[src/rtl/agu_sequencer.sv]
// agu_sequencer: transfer-level controller for the AGU load/enable inputs.
// Takes one descriptor, presents it on latch_tr_*, pulses the generator
// ldinit strobes, then steps the selected generators for tr_length beats.
// Optional build macro: AGU_SEQ_CLEAR_EN adds a CLEAR state (clear_agu pulse)
// before LOAD, and a clear_agu pulse in DONE after an aborted transfer.
//
// state    | meaning
// ---------+--------------------------------------------------------------
// ST_IDLE  | ready for a descriptor, tr_ready high
// ST_CLEAR | one-cycle clear_agu pulse (AGU_SEQ_CLEAR_EN builds only)
// ST_LOAD  | one cycle, ldinit strobes for the selected generators
// ST_RUN   | enables asserted on every non-stalled beat until count hits 0
// ST_DONE  | one-cycle done pulse, aborted qualifies the cause

module agu_sequencer #(
   parameter int ADDR_W = 40,
   parameter int CTRL_W = 4,
   parameter int LEN_W  = 16
) (
   input  logic              sys_clk,
   input  logic              sys_rst_n,
   input  logic              tr_valid,
   output logic              tr_ready,
   input  logic [ADDR_W-1:0] tr_addresses,
   input  logic [CTRL_W-1:0] tr_control,
   input  logic [LEN_W-1:0]  tr_length,
   input  logic              agu_stall,
   input  logic              abort,
   output logic [ADDR_W-1:0] latch_tr_addresses,
   output logic [CTRL_W-1:0] latch_tr_control,
   output logic              mem_gen_ldinit,
   output logic              byte_gen_ldinit,
   output logic              rc_gen_ldinit,
   output logic              mem_gen_enable,
   output logic              byte_gen_enable,
   output logic              fb_gen_enable,
   output logic              rc_gen_enable,
   output logic              clear_agu,
   output logic              busy,
   output logic [LEN_W-1:0]  beats_left,
   output logic              done,
   output logic              aborted
);

`ifdef AGU_SEQ_CLEAR_EN
   typedef enum logic [2:0] {
      ST_IDLE  = 3'd0,
      ST_CLEAR = 3'd1,
      ST_LOAD  = 3'd2,
      ST_RUN   = 3'd3,
      ST_DONE  = 3'd4
   } state_t;
`else
   typedef enum logic [2:0] {
      ST_IDLE  = 3'd0,
      ST_LOAD  = 3'd2,
      ST_RUN   = 3'd3,
      ST_DONE  = 3'd4
   } state_t;
`endif

   state_t              r_state;
   state_t              w_state_nxt;
   logic                r_out_en;
   logic                r_aborted;
   logic [ADDR_W-1:0]   r_latch_addr;
   logic [CTRL_W-1:0]   r_latch_ctrl;
   logic [LEN_W-1:0]    r_beats_left;
   logic [LEN_W-1:0]    w_beats_nxt;
   logic                w_aborted_nxt;
   logic                w_accept;
   logic                w_ldinit_en;
   logic                w_beat;
   logic                w_ready;
`ifdef AGU_SEQ_CLEAR_EN
   logic                w_clear;
`endif

   // r_out_en holds tr_ready low while reset is asserted so every output
   // reads 0 during reset and tr_ready rises the cycle after release.
   assign w_ready = (r_state == ST_IDLE) && r_out_en;

   // Next-state, beat counting and strobe qualification.
   always_comb begin
      w_state_nxt   = r_state;
      w_beats_nxt   = r_beats_left;
      w_aborted_nxt = r_aborted;
      w_accept      = 1'b0;
      w_ldinit_en   = 1'b0;
      w_beat        = 1'b0;
`ifdef AGU_SEQ_CLEAR_EN
      w_clear       = 1'b0;
`endif
      case (r_state)
         ST_IDLE: begin
            if (tr_valid && w_ready) begin
               w_accept      = 1'b1;
               w_beats_nxt   = tr_length;
               w_aborted_nxt = 1'b0;
`ifdef AGU_SEQ_CLEAR_EN
               w_state_nxt   = ST_CLEAR;
`else
               w_state_nxt   = ST_LOAD;
`endif
            end
         end
`ifdef AGU_SEQ_CLEAR_EN
         ST_CLEAR: begin
            w_clear     = 1'b1;
            w_state_nxt = ST_LOAD;
         end
`endif
         ST_LOAD: begin
            if (abort) begin
               w_aborted_nxt = 1'b1;
               w_state_nxt   = ST_DONE;
            end else begin
               w_ldinit_en = 1'b1;
               w_state_nxt = (r_beats_left != '0) ? ST_RUN : ST_DONE;
            end
         end
         ST_RUN: begin
            // abort wins over the final beat and freezes the count
            if (abort) begin
               w_aborted_nxt = 1'b1;
               w_state_nxt   = ST_DONE;
            end else if (!agu_stall) begin
               w_beat      = 1'b1;
               w_beats_nxt = r_beats_left - LEN_W'(1);
               if (r_beats_left == LEN_W'(1)) begin
                  w_state_nxt = ST_DONE;
               end
            end
         end
         ST_DONE: begin
`ifdef AGU_SEQ_CLEAR_EN
            w_clear     = r_aborted;
`endif
            w_state_nxt = ST_IDLE;
         end
         default: begin
            w_state_nxt = ST_IDLE;
         end
      endcase
   end

   // State register.
   always_ff @(posedge sys_clk) begin
      if (!sys_rst_n) begin
         r_state <= ST_IDLE;
      end else begin
         r_state <= w_state_nxt;
      end
   end

   // Descriptor capture, beat counter and abort flag.
   always_ff @(posedge sys_clk) begin
      if (!sys_rst_n) begin
         r_out_en     <= 1'b0;
         r_aborted    <= 1'b0;
         r_latch_addr <= '0;
         r_latch_ctrl <= '0;
         r_beats_left <= '0;
      end else begin
         r_out_en     <= 1'b1;
         r_aborted    <= w_aborted_nxt;
         r_beats_left <= w_beats_nxt;
         if (w_accept) begin
            r_latch_addr <= tr_addresses;
            r_latch_ctrl <= tr_control;
         end
      end
   end

   assign tr_ready           = w_ready;
   assign latch_tr_addresses = r_latch_addr;
   assign latch_tr_control   = r_latch_ctrl;
   assign beats_left         = r_beats_left;
   assign busy               = (r_state != ST_IDLE);
   assign done               = (r_state == ST_DONE);
   assign aborted            = (r_state == ST_DONE) && r_aborted;

   // fb generator has no ldinit; ldinit and enable come from different states
   assign mem_gen_ldinit  = w_ldinit_en & r_latch_ctrl[0];
   assign byte_gen_ldinit = w_ldinit_en & r_latch_ctrl[1];
   assign rc_gen_ldinit   = w_ldinit_en & r_latch_ctrl[3];

   assign mem_gen_enable  = w_beat & r_latch_ctrl[0];
   assign byte_gen_enable = w_beat & r_latch_ctrl[1];
   assign fb_gen_enable   = w_beat & r_latch_ctrl[2];
   assign rc_gen_enable   = w_beat & r_latch_ctrl[3];

`ifdef AGU_SEQ_CLEAR_EN
   assign clear_agu = w_clear;
`else
   assign clear_agu = 1'b0;
`endif

endmodule

[config.mk]
export PLATFORM = asap7
export DESIGN_NAME = agu_sequencer
export DESIGN_NICKNAME = d
export VERILOG_FILES = /design/src/rtl/agu_sequencer.sv
export SDC_FILE = /design/constraint.sdc
export NUM_CORES = 1
export LEC_CHECK = 0
export BUFFER_PORTS_ARGS = -buffer_cell BUFx2_ASAP7_75t_R
export CAP_MARGIN = 25
export CELL_PAD_IN_SITES_DETAIL_PLACEMENT = 0
export CELL_PAD_IN_SITES_GLOBAL_PLACEMENT = 1
export CORE_MARGIN = 1.2
export CORE_UTILIZATION = 41
export CORNER = TC
export CTS_CLUSTER_DIAMETER = 30
export DETAILED_ROUTE_END_ITERATION = 8
export PLACE_DENSITY = 0.88
export SYNTH_ARGS = -nofsm -noshare
export SYNTH_HDL_FRONTEND = slang
export SYNTH_SLANG_ARGS = --single-unit
[constraint.sdc]
# times in ps, capacitances in fF
create_clock -name sys_clk -period 450 [get_ports sys_clk]
set_clock_uncertainty 10 [all_clocks]
set_input_delay 22.5 -clock sys_clk [delete_from_list [all_inputs] [get_ports sys_clk]]
set_output_delay 22.5 -clock sys_clk [all_outputs]
set_load 0.5 [all_outputs]
==> impl_metrics.json, run 1 <==
{
  "status": "finished clean",
  "swShare_pct": 25.6,
  "grt_max_degree": 66,
  "reg2reg_to": "latch_tr_control[2]",
  "cp.arrival_ps": 330,
  "routedWlPerCell_um": 1.77,
  "dp_slack_ps": 126,
  "synth.distinct_cells": 30,
  "ant_nets": 0,
  "worstMarginPinSlew_ps": 199,
  "grt_pass1_vias": 3948,
  "setup_viol": 0,
  "hpwl_um": 839,
  "synthTopCellsByArea": "DFFHQNx1, OA211x2, OR2x2, INVx1, AO21x1",
  "cts_buffer_depth": 2,
  "synthSimpleGateAreaFrac_pct": 22.4,
  "synth_comb_area_leader": "compound AO/OA/AOI/OAI gates",
  "p_comb_share_pct": 21.7,
  "timing.hold.ws_ps": 4.59,
  "grt_overflow_total": 0,
  "final_cell_mix": "BUFx2, INVx1, DFFHQNx1",
  "p_leak_nw": 59.8,
  "io_buffers": 135,
  "hp-class": "input port to flop",
  "fin_crit_sh_pct": 80.5,
  "setup_slack_ps": 87.8,
  "drive_gt1_share_pct": 60.0,
  "pwr-share-clk_pct": 32.9,
  "numClockSinks": 65,
  "die_h_um": 13.0,
  "crit_type": "flop to output pin",
  "die-area_um2": 170,
  "p_sw_w": 0.000109,
  "n_antenna_cell": 0,
  "synth_top_area_share_pct": 41.0,
  "syn_avg_cell_area_um2": 0.121,
  "gp_congestion": 0.550,
  "avgViaCountPerCell": 6.22,
  "htree_num_levels": 3,
  "internal-power_w": 0.000316,
  "synth-xor-area-share_pct": 0,
  "cellPowerDensity_nw_per_um2": 6730,
  "maxSlewHeadroom_pct": 37.8,
  "mostFrequentLayoutCell": "BUFx2",
  "finalHoldViolCount": 0,
  "rrSetupSlack_ps": 122,
  "die_x_um": 13.0,
  "crit_top_cell": "NOR2x1",
  "synth_fa_ha_area_share_pct": 0,
  "critPathLaunchType": "flop",
  "vdd_drop_max_uv": 2740,
  "io_pins": 137,
  "grt_usage_pct": 8.20,
  "syn_to_final_growth_pct": 36.7,
  "post-cts-setup-buffers": 0,
  "drc_errors": 0,
  "root_buffer": "BUFx2",
  "power_w": 0.000426,
  "nets": 635,
  "rows": 38,
  "synth_seq_cells": 65,
  "fillers": 601,
  "synth_warnings": 1,
  "r2r_start": "r_state[1]",
  "clk_latency_ps": 63,
  "finalSetupTns_ps": 0,
  "r2r_cells": 6,
  "seqCellArea_um2": 19.0,
  "synth_compound_area_share_pct": 24.8,
  "synthCells": 381,
  "cts_made_buffers": 9,
  "synth_top_cell_by_area": "DFFHQNx1",
  "required_ps": 418,
  "end_kind": "output pin",
  "initial_core_util_pct": 42.8,
  "via_count": 4048,
  "path_cells": "NOR2x1, NAND2x1, BUFx3, OR3x1, NOR2x1, BUFx2",
  "multi_input_area_um2": 21.8,
  "clock.fmax_mhz": 2760,
  "cp_max_fo": 28,
  "cts_tree": "built",
  "core_area_um2": 108,
  "rsz0062_at_grt": "no",
  "final_util_pct": 58.5,
  "path_clk_slew_ps": 35,
  "drv_slew": 0,
  "syn-num-nets": 446,
  "dr.pass1.iters": 3,
  "critPathCapture": "rc_gen_enable",
  "power_frac_seq_pct": 45.3,
  "final.min_clock_period_ps": 362,
  "synth_area_um2": 46.2,
  "crit_path_start": "r_state[0]",
  "wl_um": 1150,
  "grt_pass1_wl_um": 1780,
  "drv_cap": 0,
  "slowest_stage": "DFFHQNx1",
  "crit_path_max_incr_delay_ps": 73,
  "yosysSeqAreaShare_pct": 41.0,
  "drt-initial-drc-count": 113
}
==> power by group through the flow <==
stage                     clock, W  sequential, W  combinational (W)
after floorplan                  0       0.000199          0.0000578
after global placement           0       0.000200          0.0000827
after detailed placement         0       0.000200          0.0000833
after CTS                 0.000142       0.000193          0.0000926
after global routing      0.000147       0.000193          0.0000978
final                     0.000140       0.000193          0.0000925
==> Yosys cell counts <==
cell type,instances
AND2x2,14
AND2x4,1
AND3x1,13
AND3x4,1
AND4x1,10
AND5x1,5
AO21x1,19
AO22x1,1
AO32x1,7
AO33x2,1
AOI21x1,6
AOI221x1,1
AOI22x1,1
BUFx2,14
BUFx3,7
BUFx4f,2
BUFx6f,2
DFFHQNx1,65
INVx1,74
INVx2,1
NAND2x1,8
NAND2x2,1
NOR2x1,9
OA211x2,50
OA21x2,11
OAI21x1,6
OR2x2,46
OR3x1,3
OR4x1,1
TIELOx1,1
==> registers in the layout, summed over array words and instances (netlist names) <==
name                count
latch_tr_control        4
r_aborted               1
beats_left             16
r_state                 3
latch_tr_addresses     40
r_out_en                1
==> metrics by stage <==
stage                     instances  instance area, um2
after floorplan                 381                46.2
after global placement          572                56.6
after detailed placement        572                56.6
after CTS                       649                63.1
after global routing            651                63.2
final                           651                63.2
==> how the worst min path moves through the flow <==
stage,start,end,slack [ps],cells past startpoint
6_report,tr_length[7],beats_left[7],5,5
5_1_grt,tr_length[7],beats_left[7],3,5
4_1_cts,tr_length[13],beats_left[13],0.4,4
3_5_place_dp,tr_length[8],beats_left[8],55,3
3_3_place_gp,tr_length[12],beats_left[12],55,3
2_1_floorplan,sys_rst_n,r_out_en,2,0
==> worst max-delay path, delay by kind of cell (launching register included) <==
family	cells	cell delay (ps)
flip-flops	1	73
buffers and inverters	2	67
AND/OR/NAND/NOR	4	123
==> kinds of logic (layout without fill, tap and decap cells) <==
kind of cell | Yosys count | in the layout
AO/OA/AOI/OAI | 103 | 103
buffers and inverters | 100 | 294
flip-flops | 65 | 65
other | 1 | 1
AND/OR/NAND/NOR | 112 | 112
==> routing by layer <==
metal,vias to the layer above,global-route usage (%),routed length [um]
M5,0,3.71,69
M3,289,14.8,498
M2,2032,16.8,412
M1,1650,-,-
M4,77,5.36,170
M6,0,0,0
M7,-,0,0
==> cell type report <==
cell class,instances,area share [%]
Multi-Input combinational cell,215,34.5
Sequential cell,65,30.0
Timing Repair Buffer,203,23.6
Inverter,75,5.21
Tap cell,76,3.50
Clock buffer,15,3.00
Clock inverter,1,0.161
Tie cell,1,0.0692
==> repair_timing <==
action / in CTS / in global routing
hold endpoints to repair: 57 / 2
resized for setup: 0 / 0
endpoints found under the setup margin: 0 / 0
hold buffers: 61 / 2
(Power assumes the default switching activity.)
==> run 2: changes to the inputs <==
CORE_UTILIZATION = 38   (was 41)
PLACE_DENSITY = 0.83   (was 0.88)
clock period = 380 ps   (was 450 ps; I/O delays follow)
==> run 2 against run 1 <==
  * Critical path depth did not move
  * Worst setup slack got worse by 57 ps
  * Clock power grew 9%
  * Total power is 15% higher
  * Global-route usage decreased by 0.37 points
  * Die area rose by 6.4%
  * Critical path type unchanged
  * Hold slack got worse by 2.6 ps
  * Final cell count fell by 0.15%
  * Sequential power up 19%
  * Wire length rose by 2.5%
==> impl_metrics.json, run 2 (synthesized netlist as in run 1, its figures left out) <==
{
  "cts_tree": "built",
  "ant_nets": 0,
  "cp_max_fo": 28,
  "crit_buf_inv": 2,
  "clock.fmax_mhz": 2860,
  "cp.arrival_ps": 321,
  "io_buffers": 135,
  "dr.pass1.iters": 4,
  "slowest_stage": "DFFHQNx1",
  "grt_overflow_total": 0,
  "path_cells": "NOR2x1, NAND2x1, BUFx3, OR3x1, NOR2x1, BUFx2",
  "wl_um": 1180,
  "worstMarginPinSlew_ps": 156,
  "fin_crit_sh_pct": 92.0,
  "avgViaCountPerCell": 6.30,
  "htree_num_levels": 3,
  "drv_slew": 0,
  "drive_gt1_share_pct": 59.6,
  "die_x_um": 13.4,
  "grt_pass1_vias": 3911,
  "vdd_drop_max_uv": 2850,
  "drt-initial-drc-count": 112,
  "hpwl_um": 844,
  "post_cts_resized": 0,
  "globalRoutem2Util_pct": 16.2,
  "cts_hold_buf": 57,
  "m3_usage_pct": 14.5,
  "grt_pass1_wl_um": 1840,
  "root_buffer": "BUFx4",
  "clk_latency_ps": 62,
  "cp_top_family": "simple AND/OR/NAND/NOR gates",
  "use_m4_pct": 4.13,
  "holdPathStages": 4,
  "gp_congestion": 0.568,
  "die_h_um": 13.4,
  "p_leak_nw": 58.8,
  "cts_made_buffers": 9,
  "placed_area_um2": 56.6,
  "finalSetupTns_ps": 0,
  "mostFrequentLayoutCell": "BUFx2",
  "status": "finished clean",
  "fillers": 630,
  "io_pins": 137,
  "fin_area_um2": 62.7,
  "numClockSinks": 65,
  "n_antenna_cell": 0,
  "die-area_um2": 180,
  "syn_to_final_growth_pct": 35.5,
  "cellPowerDensity_nw_per_um2": 7810,
  "cts_buffer_depth": 2,
  "required_ps": 351,
  "nets": 630,
  "crit_cells": 6,
  "drv_cap": 0,
  "busiest_layer": "M2",
  "grt_usage_pct": 7.83,
  "path_clk_slew_ps": 21,
  "routedWlPerCell_um": 1.82,
  "r2r_cells": 5,
  "via_count": 4093,
  "end_kind": "output pin",
  "crit_path_max_incr_delay_ps": 69,
  "crit_type": "flop to output pin",
  "finalHoldViolCount": 0,
  "crit_top_cell": "NOR2x1",
  "final_cell_mix": "BUFx2, INVx1, DFFHQNx1",
  "rsz0062_at_grt": "no",
  "setup_viol": 0,
  "grt_max_degree": 46,
  "maxSlewHeadroom_pct": 51.2,
  "core_area_um2": 118,
  "initial_core_util_pct": 39.1,
  "hp-class": "input port to flop",
  "drc_errors": 0,
  "largest_register_ffs": 40,
  "post-cts-setup-buffers": 0,
  "final.min_clock_period_ps": 350,
  "rows": 40,
  "critPathLaunchType": "flop"
}
[run 2: cell count changes in the layout (fill, tap and decap cells not counted), sizes merged]
cell | before | now
BUF | 218 | 211
INV | 76 | 78
[run 2: routing by layer]
layer | wire (um) | part of all wire, % | vias up
M7 | 0 | 0 | -
M6 | 0 | 0 | 0
M5 | 76 | 6.4 | 0
M4 | 145 | 12 | 84
M3 | 531 | 45 | 280
M2 | 428 | 36 | 2089
M1 | - | - | 1640
[run 2: where the power goes]
group,internal [W],leakage [nW],total [W],switching (W)
sequential,0.000221,14.6,0.000230,0.00000853
combinational,0.0000617,42.0,0.000108,0.0000465
clock,0.0000755,2.17,0.000152,0.0000763
[run 2: metrics by stage]
| step | std cells | setup WS (ps) | total power (W) | utilization (%) | hold slack, ps |
|---|---|---|---|---|---|
| after global placement | 575 | 84.6 | 0.000335 | 47.8 | 51.2 |
| after floorplan | 381 | 112 | 0.000305 | - | -1.61 |
| after detailed placement | 575 | 80.4 | 0.000336 | 47.8 | 52.1 |
| final | 650 | 30.5 | 0.000489 | 52.9 | 1.98 |
| after CTS | 648 | 28.1 | 0.000491 | 52.8 | 0.0977 |
| after global routing | 650 | 12.3 | 0.000504 | 52.9 | 0.260 |
[run 2: worst register-to-register path: cells and delay by family, from the launching register on]
kind / cells / stage delay (ps)
AOI/OAI and AO/OA: 3 / 130
DFF: 1 / 69
and+or+nand+nor: 2 / 91
[run 2: layout make-up]
type | count | area (um2) | area share (%)
Clock buffer | 13 | 1.52 | 2.42
Clock inverter | 3 | 0.248 | 0.395
Inverter | 75 | 3.30 | 5.26
Multi-Input combinational cell | 215 | 21.8 | 34.8
Sequential cell | 65 | 19.0 | 30.2
Tap cell | 80 | 2.33 | 3.72
Tie cell | 1 | 0.0437 | 0.0698
Timing Repair Buffer | 198 | 14.5 | 23.1
[run 2: path summary, 6_finish.rpt]
| path | from | endpoint | slack [ps] |
|---|---|---|---|
| max reg2reg | r_state[0] | beats_left[3] | 77 |
| max | r_state[0] | mem_gen_enable | 30 |
| min reg2reg | beats_left[6] | beats_left[6] | 60 |
| min | tr_length[8] | beats_left[8] | 2 |
==> run 3: changes to the inputs <==
CORE_UTILIZATION = 34   (was 38)
PLACE_DENSITY = 0.79   (was 0.83)
clock period = 320 ps   (was 380 ps; I/O delays follow)
==> run 3 against run 2 <==
  * Clock power up 18%
  * Sequential share of layout area down 0.78 points
  * First-iteration DRC count down 13%
  * Clock-buffer cell count unchanged
  * Cell area up 2.7%
  * Final cell count up 2.9%
==> impl_metrics.json, run 3 (synthesized netlist as in run 1, its figures left out) <==
{
  "status": "finished clean",
  "critPathLaunchType": "flop",
  "largest_register_ffs": 40,
  "io_buffers": 135,
  "die_h_um": 14.1,
  "numClockSinks": 65,
  "drv_slew": 0,
  "hp-class": "input port to flop",
  "routedWlPerCell_um": 1.82,
  "crit_type": "flop to output pin",
  "htree_num_levels": 3,
  "crit_buf_inv": 3,
  "cts_tree": "built",
  "maxSlewHeadroom_pct": 65.7,
  "final_cell_mix": "BUFx2, INVx1, DFFHQNx1",
  "syn_to_final_growth_pct": 39.2,
  "io_pins": 137,
  "die_x_um": 14.1,
  "drive_gt1_share_pct": 61.0,
  "grt_usage_pct": 7.52,
  "crit_cells": 7,
  "finalHoldViolCount": 0,
  "cts_made_buffers": 9,
  "end_kind": "output pin",
  "cts_buffer_depth": 2,
  "initial_core_util_pct": 35.1,
  "worstMarginPinSlew_ps": 110,
  "slowest_stage": "DFFHQNx1",
  "placed_area_um2": 57.5,
  "cellPowerDensity_nw_per_um2": 9060,
  "setup_slack_ps": 10.8,
  "hpwl_um": 883,
  "r2r_start": "r_state[0]",
  "path_cells": "NOR2x1, BUFx3, NAND2x1, BUFx10, OR3x2, NOR2x1, BUFx2",
  "drt-initial-drc-count": 97,
  "p_leak_nw": 61.9,
  "gp_congestion": 0.531,
  "holdPathStages": 5,
  "grt_overflow_total": 0,
  "dr.pass1.iters": 4,
  "wl_um": 1220,
  "final_util_pct": 48.9,
  "ant_nets": 0,
  "die-area_um2": 198,
  "finalSetupTns_ps": 0,
  "crit_top_cell": "NOR2x1",
  "drc_errors": 0,
  "fin_crit_sh_pct": 96.6,
  "setup_viol": 0,
  "fin_area_um2": 64.4,
  "rows": 42,
  "r2r_cells": 6,
  "rrSetupSlack_ps": 17,
  "nets": 645,
  "cp.arrival_ps": 283,
  "cp_max_fo": 4,
  "root_buffer": "BUFx4",
  "required_ps": 294,
  "clock.fmax_mhz": 3230,
  "fillers": 710,
  "cp_top_family": "simple AND/OR/NAND/NOR gates",
  "clk_latency_ps": 62,
  "drv_cap": 0,
  "avgViaCountPerCell": 6.19,
  "path_clk_slew_ps": 22,
  "mostFrequentLayoutCell": "BUFx2",
  "hold_start": "tr_length[7]",
  "final.min_clock_period_ps": 309,
  "worstHoldEndpoint": "beats_left[7]",
  "grt_pass1_vias": 3999,
  "via_count": 4139,
  "grt_pass1_wl_um": 1880,
  "vdd_drop_max_uv": 3300,
  "core_area_um2": 132,
  "reg2reg_to": "beats_left[9]",
  "dp_slack_ps": 33.2,
  "n_antenna_cell": 0,
  "grt_max_degree": 46,
  "crit_path_max_incr_delay_ps": 59
}
## run 3: cell types whose count changed in the layout (fill, tap and decap cells not counted), sizes merged
cell  previous run  this run
BUF            211       226
## run 3: stage by stage
stage / power, W / instances / hold slack [ps]
after global placement: 0.000400 / 585 / 48.1
after detailed placement: 0.000401 / 585 / 48.9
final: 0.000583 / 669 / 3.16
after global routing: 0.000602 / 669 / 1.43
after CTS: 0.000586 / 668 / 1.16
after floorplan: 0.000362 / 381 / -4.61
## run 3: area by class of cell
| type | instances | area, um2 | share of cell area, % |
|---|---|---|---|
| clock buffers | 13 | 1.52 | 2.36 |
| clock inverters | 3 | 0.248 | 0.385 |
| inverters | 75 | 3.30 | 5.12 |
| multi-input cells | 215 | 21.8 | 33.9 |
| flip-flops and latches | 65 | 19.0 | 29.5 |
| well taps | 84 | 2.45 | 3.80 |
| tie cells | 1 | 0.0437 | 0.0679 |
| repair buffers | 213 | 16.1 | 24.9 |
## run 3: worst min-delay path, stage by stage
cell	delay (ps)
BUFx2	15
BUFx2	17
AND2x2	20
OAI21x1	12
AOI21x1	11
## run 3: what timing repair did
item                                    in CTS  in global routing
endpoints found under the setup margin       4                  4
hold endpoints to repair                    57                  0
setup buffers                                3                  1
pin swaps                                    1                  0
gates cloned                                 1                  0
hold buffers                                63                  0
gates resized for setup                      3                  0
## run 3: worst max path at each step
stage                    start            end  slack, ps
finish              r_state[1]  rc_gen_enable         11
global route        r_state[0]  fb_gen_enable       -0.5
CTS                 r_state[1]  rc_gen_enable          6
detailed placement  r_state[0]  beats_left[9]         33
global placement    r_state[0]  beats_left[9]         35
floorplan           r_state[0]  beats_left[7]         52
## run 3: power breakdown
part / internal [W] / switching, W / leakage [nW] / total [W]
Clock: 0.0000895 / 0.0000893 / 2.17 / 0.000179
Combinational: 0.0000762 / 0.0000566 / 45.1 / 0.000133
Sequential: 0.000263 / 0.00000914 / 14.6 / 0.000272
Total: 0.000428 / 0.000155 / 61.9 / 0.000583
## run 3: per-layer routing
layer  GRT usage, %  wire (um)  part of all wire [%]
M2             16.0        453                    37
M3             14.3        566                    46
M5             4.17         92                   7.6
M6                0          0                     0
M4             2.46        106                   8.7
M7                0          0                     0
